<file path="config.mk">
export PLATFORM = ihp-sg13g2
export DESIGN_NAME = popcount_scheduler
export DESIGN_NICKNAME = d
export VERILOG_FILES = /design/src/rtl/popcount_pkg.sv /design/src/rtl/popcount_shifter.sv /design/src/rtl/popcount_scheduler.sv
export SDC_FILE = /design/constraint.sdc
export NUM_CORES = 1
export LEC_CHECK = 0
export ABC_AREA = 1
export CAP_MARGIN = 30
export CORE_MARGIN = 20
export CORE_UTILIZATION = 51
export CTS_CLUSTER_SIZE = 6
export DETAILED_ROUTE_END_ITERATION = 6
export DONT_BUFFER_PORTS = 1
export PLACE_DENSITY = 0.69
export SYNTH_ARGS = -nofsm -noshare
export SYNTH_HDL_FRONTEND = slang
export SYNTH_HIERARCHICAL = 1
export SYNTH_SLANG_ARGS = --single-unit
</file>
<file path="constraint.sdc">
create_clock -name clk -period 1.55 [get_ports clk]
set_input_delay 0.0775 -clock clk [delete_from_list [all_inputs] [get_ports clk]]
set_output_delay 0.0775 -clock clk [all_outputs]
set_load 0.05 [all_outputs]
</file>
<file path="src/rtl/popcount_pkg.sv">
// popcount_pkg
//   Shared definitions for the popcount scheduler: FSM state encoding,
//   default sizing constants and the result-width helper.
package popcount_pkg;

  localparam int DEF_N_REQ  = 4;
  localparam int DEF_DATA_W = 8;

  typedef enum logic [1:0] {
    IDLE  = 2'd0,
    COUNT = 2'd1,
    DONE  = 2'd2
  } state_t;

  // Bits needed to hold a count of 0..data_w inclusive.
  function automatic int cnt_width(input int data_w);
    return $clog2(data_w + 1);
  endfunction

endpackage

</file>
<file path="src/rtl/popcount_shifter.sv">
// popcount_shifter
//   Shift-based bit counter. A word is loaded into shift register A and the
//   count is cleared; each enabled cycle adds A[0] to the count and shifts A
//   right by one. Once A is empty no further work is done, which gives the
//   early termination on the highest set bit.
//
// Ports
//   clk    in   clock
//   reset  in   synchronous, active-high reset
//   load   in   load din into A and clear count (wins over en)
//   din    in   DATA_W word to count
//   en     in   advance one bit
//   count  out  running number of set bits seen
//   zero   out  A holds no set bits
module popcount_shifter
  import popcount_pkg::*;
#(
  parameter int DATA_W = DEF_DATA_W,
  parameter int CNT_W  = cnt_width(DATA_W)
) (
  input  logic              clk,
  input  logic              reset,
  input  logic              load,
  input  logic [DATA_W-1:0] din,
  input  logic              en,
  output logic [CNT_W-1:0]  count,
  output logic              zero
);

  logic [DATA_W-1:0] a_q;

  always_ff @(posedge clk) begin
    if (reset) begin
      a_q   <= '0;
      count <= '0;
    end else if (load) begin
      a_q   <= din;
      count <= '0;
    end else if (en && (a_q != '0)) begin
      count <= count + CNT_W'(a_q[0]);
      a_q   <= a_q >> 1;
    end
  end

  assign zero = (a_q == '0);

endmodule

</file>
<file path="src/rtl/popcount_scheduler.sv">
// popcount_scheduler
//   Shares one popcount_shifter between N_REQ requesters. A round-robin
//   arbiter picks a pending requester in IDLE, the word is counted in COUNT,
//   and DONE pulses a one-hot ack together with the registered result.
//
// Ports
//   clk        in   clock
//   reset      in   synchronous, active-high reset
//   req        in   N_REQ request levels, held with data until ack
//   data       in   N_REQ*DATA_W flattened words, requester i at [i*DATA_W +: DATA_W]
//   ack        out  one-hot, one-cycle pulse to the served requester
//   result     out  popcount of the last served word, held until next DONE
//   result_id  out  index of the last served requester, held with result
//   busy       out  high in COUNT and DONE
//
// state | meaning
// IDLE  | waiting for any req; arbitrate and load the winner's word
// COUNT | shifting the word, one bit per cycle until it is empty
// DONE  | single cycle: ack, result and result_id are presented
module popcount_scheduler
  import popcount_pkg::*;
#(
  parameter int N_REQ  = DEF_N_REQ,
  parameter int DATA_W = DEF_DATA_W,
  parameter int CNT_W  = cnt_width(DATA_W),
  parameter int IDX_W  = $clog2(N_REQ)
) (
  input  logic                    clk,
  input  logic                    reset,
  input  logic [N_REQ-1:0]        req,
  input  logic [N_REQ*DATA_W-1:0] data,
  output logic [N_REQ-1:0]        ack,
  output logic [CNT_W-1:0]        result,
  output logic [IDX_W-1:0]        result_id,
  output logic                    busy
);

  state_t state, next_state;

  logic [IDX_W-1:0]  rr_ptr;
  logic [IDX_W-1:0]  cur_id;
  logic [IDX_W-1:0]  grant_idx;
  logic              grant_found;
  logic [DATA_W-1:0] grant_word;

  logic              sh_load;
  logic              sh_en;
  logic [CNT_W-1:0]  sh_count;
  logic              sh_zero;

  logic [N_REQ-1:0]  ack_nxt;
  logic [CNT_W-1:0]  result_nxt;
  logic [IDX_W-1:0]  result_id_nxt;
  logic              busy_nxt;

  // (base + off) mod N_REQ for base, off < N_REQ. One conditional subtract
  // is enough and keeps non-power-of-two N_REQ wrapping correctly.
  function automatic logic [IDX_W-1:0] wrap_add(input logic [IDX_W-1:0] base,
                                                input int unsigned      off);
    logic [IDX_W:0] sum;
    sum = {1'b0, base} + (IDX_W+1)'(off);
    if (sum >= (IDX_W+1)'(N_REQ)) begin
      sum = sum - (IDX_W+1)'(N_REQ);
    end
    return sum[IDX_W-1:0];
  endfunction

  // Round-robin scan starting at rr_ptr; the first pending requester wins.
  always_comb begin
    grant_found = 1'b0;
    grant_idx   = '0;
    for (int i = 0; i < N_REQ; i++) begin
      if (!grant_found && req[wrap_add(rr_ptr, i)]) begin
        grant_found = 1'b1;
        grant_idx   = wrap_add(rr_ptr, i);
      end
    end
  end

  assign grant_word = data[int'(grant_idx)*DATA_W +: DATA_W];

  assign sh_load = (state == IDLE) && grant_found;
  assign sh_en   = (state == COUNT);

  popcount_shifter #(
    .DATA_W (DATA_W),
    .CNT_W  (CNT_W)
  ) u_shifter (
    .clk   (clk),
    .reset (reset),
    .load  (sh_load),
    .din   (grant_word),
    .en    (sh_en),
    .count (sh_count),
    .zero  (sh_zero)
  );

  // State register, plus the job bookkeeping that moves with it.
  always_ff @(posedge clk) begin
    if (reset) begin
      state  <= IDLE;
      cur_id <= '0;
      rr_ptr <= '0;
    end else begin
      state <= next_state;
      if (sh_load) begin
        cur_id <= grant_idx;
      end
      if (state == DONE) begin
        rr_ptr <= wrap_add(cur_id, 1);
      end
    end
  end

  // Next-state logic.
  always_comb begin
    next_state = state;
    case (state)
      IDLE:    if (grant_found) next_state = COUNT;
      COUNT:   if (sh_zero)     next_state = DONE;
      DONE:    next_state = IDLE;
      default: next_state = IDLE;
    endcase
  end

  // Output decode. Outputs are computed from next_state so that the
  // registered versions line up with the state they belong to; result is
  // captured on the COUNT->DONE edge, when the count is final.
  always_comb begin
    ack_nxt       = '0;
    result_nxt    = result;
    result_id_nxt = result_id;
    busy_nxt      = (next_state != IDLE);
    if (next_state == DONE) begin
      ack_nxt       = N_REQ'(1) << cur_id;
      result_nxt    = sh_count;
      result_id_nxt = cur_id;
    end
  end

  always_ff @(posedge clk) begin
    if (reset) begin
      ack       <= '0;
      result    <= '0;
      result_id <= '0;
      busy      <= 1'b0;
    end else begin
      ack       <= ack_nxt;
      result    <= result_nxt;
      result_id <= result_id_nxt;
      busy      <= busy_nxt;
    end
  end

endmodule

</file>
==> impl_results.md, run 1 <==
- First-pass GRT wire length: 11.1 mm
- Worst setup path class: flop to flop
- Crit end category: flop
- WP buf/inv: 2
- CP arrival: 1.62 ns
- Setup_tns: 0 ns
- Vias in the first global route: 1949
- CP Launch Type: flop
- Metal2 WL: 3.81 mm
- Fin crit period: 1.54 ns
- Area of the multi-input gates: 0.00184 mm^2
- Clock latency on the worst-skew pair: 0.22 ns
- Skew final: 0.00778 ns
- Sequential standard cell area: 0.00142 mm^2
- Avg WL per Cell: 19.0 um
- Layout cell share with drive strength beyond 1: 0.156
- IO Pins: 49
- Max_cap viols: 0
- Lkg Pwr: 0.158 uW
- Simple-Gate Fraction of Synth Area: 0.405
- H-tree depth: 3
- Die Y: 124 um
- Final HPWL DP: 5.17 mm
- Post-Layout Cell Count: 360
- Commonest non-fill, non-tap cell in the layout: inv_1
- Period utilisation layout: 0.993
- Fmax: 650 MHz
- Clock transition at path regs: 0.04 ns
- Total core area: 0.00663 mm^2
- Pwr dens: 689 mW/mm^2
- Violation count after the first detailed-route iteration: 65
- GPL Wtd Cong: 0.537
- Well Taps: 0
- Largest net degree at the start of global routing: 14
- Hold Path Class: primary input to flop
- Final Hold Fails: 0
- # rows: 21
- Cells after synthesis: 295
- Delay-heaviest family, CP: simple AND/OR/NAND/NOR gates
- Critical Path RT: 1.64 ns
- Place WS: -0.0743 ns
- Antenna violations before repair: 0
- Starting Density: 0.544
- DIE AREA: 0.0154 mm^2
- Final setup margin: 0.0110 ns
- Port bufs: 0
- Overflow after GRT: 0
- Worst Path Max Fanout: 6
- Cell Area, Synth: 0.00360 mm^2
- Critical Path, Cell by Cell: buf_8 > xnor2_1 > nand2_1 > o21ai_1 > nand2_2 > nand2_2 > nand2_2 > buf_2 > nand2b_1 > nand3_1 > nand2_1 > a21oi_1 > nor2b_1 > nor3_1
- Final wirelength: 6.83 mm
- Compound-cell area share of the yosys netlist: 0.0851
- P&R area growth vs syn: 19.7%
- Slowest cell on the critical path: dfrbpq_2
- Total GRT Usage: 0.0623
- TritonCTS clock tree: done
- CTS max path bufs: 2
- Filler instances: 390
- Final ANT Viol Nets: 0
- Worst vdd ir: 0.00545 V
- CTS root buf: buf_4
- Final Max Slew Viols: 0
- DR pass1 iterations: 4
- Yosys reg bits: 29
- Placed cell count: 336
- Most frequent cell on the critical path: nand2_2
- Max-fanout violation count: 0
- Slew headroom: 0.897
- Max stage delay on crit path: 0.22 ns
- # DRC: 0
- # diodes: 0
- Largest family of logic cells by synthesized area: simple AND/OR/NAND/NOR gates
- Final setup vio count: 0
- XOR/XNOR Fraction of Synth Area: 0.0121
- Clock sinks: 29
- Via count: 1911
- Chip Width: 124 um
- Status: finished clean
- Syn avg cell area: 12.2 um^2
- TritonCTS Buffers: 9
- Worst slew pin tran: 0.258 ns
- Layout Nets: 397
- DR WL Metal4: 174 um
- Yosys warnings: 4
- Distinct cells, synth: 24
- Setup repair after global routing missed its margin: true
- Commonest non-fill, non-tap cells in the layout: 53 x inv_1, 51 x nand2_1, 35 x nand3_1
- WL Metal3: 2.84 mm
- Via/cell ratio: 5.31
- Post-synthesis sequential area ratio: 0.394
- Post-synthesis mux area share: 0
==> what timing repair did <==
action,CTS,global route
hold buffers,1,1
pin swaps,0,12
setup buffers,0,8
endpoints found under the setup margin,8,9
gates resized for setup,3,18
hold endpoints to repair,13,4
==> worst reg2reg max path, stage by stage (launching register included) <==
cell	delay (ns)
dfrbpq_2	0.22
buf_8	0.09
xnor2_1	0.18
nand2_1	0.09
o21ai_1	0.08
nand2_2	0.09
nand2_2	0.07
nand2_2	0.11
buf_2	0.12
nand2b_1	0.04
nand3_1	0.07
nand2_1	0.05
a21oi_1	0.06
nor2b_1	0.08
nor3_1	0.07
==> final timing paths <==
check	from	to	slack, ns	depth (start not counted)
worst max-delay path	rr_ptr[0]	u_shifter/a_q[1]	0.01	14
worst min-delay path	reset	rr_ptr[1]	0.04	3
worst max register to register	rr_ptr[0]	u_shifter/a_q[1]	0.01	14
worst min register to register	u_shifter/count[2]	result[2]	0.29	2
==> registers in the layout, summed over array words and instances (netlist names) <==
register	cells
state	2
ack	4
result_id	2
cur_id	2
result	4
rr_ptr	2
u_shifter/count	4
u_shifter/a_q	8
busy	1
==> stage by stage <==
step                      utilization  power (uW)  area, um^2  hold WS (ns)
after floorplan                     -        2170        3800         0.130
after global placement          0.592        2420        3920         0.139
after detailed placement        0.592        2440        3920         0.140
after CTS                       0.618        2840        4100       0.00164
after global routing            0.651        3170        4310        0.0420
final                           0.651        2970        4310        0.0429
==> cell families (layout without fill, tap and decap cells) <==
group           count (synthesis)  in the layout
compound gates                 33             33
simple gates                  171            171
xor+xnor                        3              3
flops                          29             29
other cells                     2             29
buf+inv                        57             95
==> cell usage after synthesis, drive strengths merged <==
cell    number  area share
buf          5       0.020
nand2       65        0.14
nor2        36       0.083
or2          1      0.0025
nor4         2      0.0060
inv         52       0.079
nor2b        9       0.023
dfrbpq      29        0.39
nand2b      10       0.027
nor3        13       0.033
nand3       35       0.088
xnor2        2      0.0081
tiehi        2      0.0040
a21oi       22       0.057
o21ai       10       0.025
xor2         1      0.0040
a22oi        1      0.0030
==> where the power goes <==
group / total [uW] / switching [uW] / internal (uW)
sequential: 1440 / 181 / 1260
clock: 394 / 177 / 217
combinational: 1140 / 622 / 517
total: 2970 / 980 / 1990
==> routing by layer <==
layer | global-route usage | up-vias | part of all wire
Metal4 | 0 | 0 | 0.025
Metal5 | 0 | - | 0
Metal1 | - | 1049 | -
Metal2 | 0.164 | 823 | 0.56
Metal3 | 0.0939 | 39 | 0.42
==> cell type report <==
class                           instances  share of cell area
Clock inverter                          3             0.00378
Multi-Input combinational cell        207               0.426
Tie cell                               29              0.0488
Clock buffer                            9              0.0303
Timing Repair Buffer                   31              0.0950
Inverter                               52              0.0664
Sequential cell                        29               0.330
Power figures use the tool's default switching activity.
==> run 2, diff against run 1 <==
--- a/config.mk
+++ b/config.mk
@@ -5,14 +5,14 @@
 export SDC_FILE = /design/constraint.sdc
 export NUM_CORES = 1
 export LEC_CHECK = 0
-export ABC_AREA = 1
 export CAP_MARGIN = 30
 export CORE_MARGIN = 20
 export CORE_UTILIZATION = 51
+export CTS_BUF_LIST = sg13g2_buf_2
 export CTS_CLUSTER_SIZE = 6
 export DETAILED_ROUTE_END_ITERATION = 6
 export DONT_BUFFER_PORTS = 1
-export PLACE_DENSITY = 0.69
+export PLACE_DENSITY = 0.7
 export SYNTH_ARGS = -nofsm -noshare
 export SYNTH_HDL_FRONTEND = slang
 export SYNTH_HIERARCHICAL = 1
==> constraint.sdc (replaced) <==
create_clock -name clk -period 1.5 [get_ports clk]
set_input_delay 0.075 -clock clk [delete_from_list [all_inputs] [get_ports clk]]
set_output_delay 0.075 -clock clk [all_outputs]
set_load 0.05 [all_outputs]
==> run 2 against run 1 <==
Effect of this change:
- sequential share of layout area increased by 11 points
- maximum frequency increased by 19%
- critical endpoint is now u_shifter/a_q[6]
- critical path type unchanged
- register-to-register slack improved by 0.19 ns
- final cell count decreased by 43%
- core utilization decreased by 4.8 points
- synthesized area decreased by 19%
- routed wire length decreased by 20%
==> impl_results.md, run 2 <==
- Yosys reg bits: 29
- CTS max path bufs: 2
- Post-synth top area share: 0.487
- Ranking of synthesized cells by area: dfrbpq_1 49%, mux4_1 10%, mux2_1 4.4%
- Lkg Pwr: 0.146 uW
- Worst slew pin tran: 0.512 ns
- Final HPWL DP: 4.26 mm
- TritonCTS clock tree: done
- Avg WL per Cell: 26.7 um
- Period utilisation layout: 0.865
- Cell Area, Synth: 0.00292 mm^2
- Total core area: 0.00541 mm^2
- Port bufs: 0
- Part of the power in registers: 0.680
- Clock transition at path regs: 0.05 ns
- Post-Layout Inst Area: 0.00326 mm^2
- First-pass GRT wire length: 8.49 mm
- # rows: 19
- CP arrival: 1.41 ns
- Crit end category: flop
- Total GRT Usage: 0.0575
- Top-count cell post-synth: dfrbpq_1
- Yosys warnings: 4
- Die Y: 116 um
- Fin crit period: 1.30 ns
- Fmax: 771 MHz
- Synth top cells by count: 29 x dfrbpq_1, 16 x nand2_1, 16 x nor2_1
- Max stage delay on crit path: 0.27 ns
- Critical Path RT: 1.61 ns
- CTS root buf: buf_2
- GPL Wtd Cong: 0.527
- # diodes: 0
- Clock latency on the worst-skew pair: 0.23 ns
- Synth Flop Type: dfrbpq_1
- Setup repair after global routing missed its margin: false
- Slowest cell on the critical path: mux4_1
- Largest reg by FF count: u_shifter/a_q
- Switch Pwr: 315 uW
- Commonest non-fill, non-tap cells in the layout: 29 x dfrbpq_1, 29 x tiehi, 16 x nand2_1, 16 x nor2_1, 13 x nor3_1
- Starting Density: 0.539
- Overall Power: 1670 uW
- IO Pins: 49
- Largest net degree at the start of global routing: 26
- Overflow after GRT: 0
- Worst Path Max Fanout: 8
- Slew headroom: 0.796
- Setup_tns: 0 ns
- Final Max Slew Viols: 0
- Max_cap viols: 0
- Final ANT Viol Nets: 0
- Max-fanout violation count: 0
- CP Launch Type: flop
- H-tree depth: 3
- Sw Share: 0.189
- Resized cells post-CTS: 0
- Antenna violations before repair: 0
- Distinct cells, synth: 31
- Cells after synthesis: 159
- Worst setup path class: flop to flop
- R2R Setup Slk: 0.20 ns
- Skew final: 0.00857 ns
- Pwr dens: 511 mW/mm^2
- Clock sinks: 29
- Synth area leader: dfrbpq_1
- Syn avg cell area: 18.4 um^2
- Status: finished clean
- Final wirelength: 5.47 mm
- # DRC: 0
- Final Hold Fails: 0
- Worst vdd ir: 0.00542 V
- Post-synthesis sequential area ratio: 0.487
- Well Taps: 0
- Layout Nets: 242
- DP Area: 0.00309 mm^2
- DIE AREA: 0.0134 mm^2
- Final setup vio count: 0
- Vias in the first global route: 1257
- Layout cell share with drive strength beyond 1: 0.0927
- Logic pwr share: 0.140
- DR pass1 iterations: 4
- Chip Width: 116 um
- TritonCTS Buffers: 9
- Critical Path, Cell by Cell: nor2b_2 > o21ai_1 > and3_1 > buf_2 > mux4_1 > nor2b_1 > nor3_1
- Clock power share: 0.179
- Filler instances: 293
- Via/cell ratio: 6.05
- Largest register FFs: 8
- Violation count after the first detailed-route iteration: 81
- Internal: 1350 uW
- Hold Path Class: primary input to flop
- Via count: 1241
- P&R area growth vs syn: 11.8%
run 2: changes by cell type after synthesis, moves of 8 or more:
cell     previous run  this run
nand2_1            52        16
nor2_1             26        16
nand3_1            35         1
a21oi_1            21        10
nor2_2             10         1
nand2_2            13         0
inv_1              51         6
mux4_1              0         8
run 2: final timing paths:
| path | startpoint | to | cells after the start |
|---|---|---|---|
| setup / recovery | rr_ptr[0] | u_shifter/a_q[6] | 7 |
| hold reg to reg | u_shifter/count[2] | result[2] | 2 |
| setup reg to reg | rr_ptr[0] | u_shifter/a_q[6] | 7 |
| hold / removal | req[1] | cur_id[1] | 3 |
run 2: cells by family (layout without fill, tap and decap cells):
logic type / Yosys count / after routing / share of synthesized area
AOI/OAI and AO/OA: 16 / 16 / 0.0541
xor gates and xnor gates: 4 / 4 / 0.0199
buffers and inverters: 13 / 32 / 0.0398
DFF: 29 / 29 / 0.487
muxes: 16 / 16 / 0.155
other: 2 / 29 / 0.00497
and+or+nand+nor: 79 / 79 / 0.240
run 2: worst max-delay path: cells and delay by family (launching register included):
kind	cells	cell delay, ns
AND/OR/NAND/NOR	4	0.35
AO/OA/AOI/OAI	1	0.13
flip-flops	1	0.23
buffers and inverters	1	0.19
multiplexers	1	0.27
run 2: power by group through the flow:
stage               logic [uW]  clock network [uW]  registers, uW
floorplan                  199                   0           1140
global placement           215                   0           1150
detailed placement         217                   0           1150
CTS                        228                 309           1130
global route               256                 341           1140
finish                     234                 299           1130
run 2: metal layers:
layer / vias to the layer above / track usage / wire [um]
Metal3: 17 / 0.0792 / 2020
Metal4: 0 / 0 / 88
Metal2: 579 / 0.162 / 3360
Metal1: 645 / - / -
Metal5: - / 0 / 0
run 2: what timing repair did:
action | 4_1_cts | 5_1_grt
setup buffers | 0 | 0
hold buffers | 2 | 1
endpoints found under the hold margin | 27 | 1
endpoints found under the setup margin | 0 | 0
run 2: final cells by class:
type	instances	area (um^2)	area share
flip-flops and latches	29	1420	0.435
multi-input cells	115	1370	0.419
tie cells	29	210	0.0645
repair buffers	14	134	0.0411
clock buffers	9	81.6	0.0250
inverters	6	32.7	0.0100
clock inverters	3	16.3	0.00500
run 2: metrics by stage:
| stage | setup slack, ns | hold slack [ns] | instances | util |
|---|---|---|---|---|
| finish | 0.203 | 0.0537 | 205 | 0.603 |
| global route | 0.107 | 0.0363 | 205 | 0.603 |
| CTS | 0.204 | 0.000302 | 200 | 0.595 |
| detailed placement | 0.243 | 0.140 | 186 | 0.571 |
| global placement | 0.284 | 0.139 | 186 | 0.571 |
| floorplan | 0.441 | 0.134 | 186 | - |
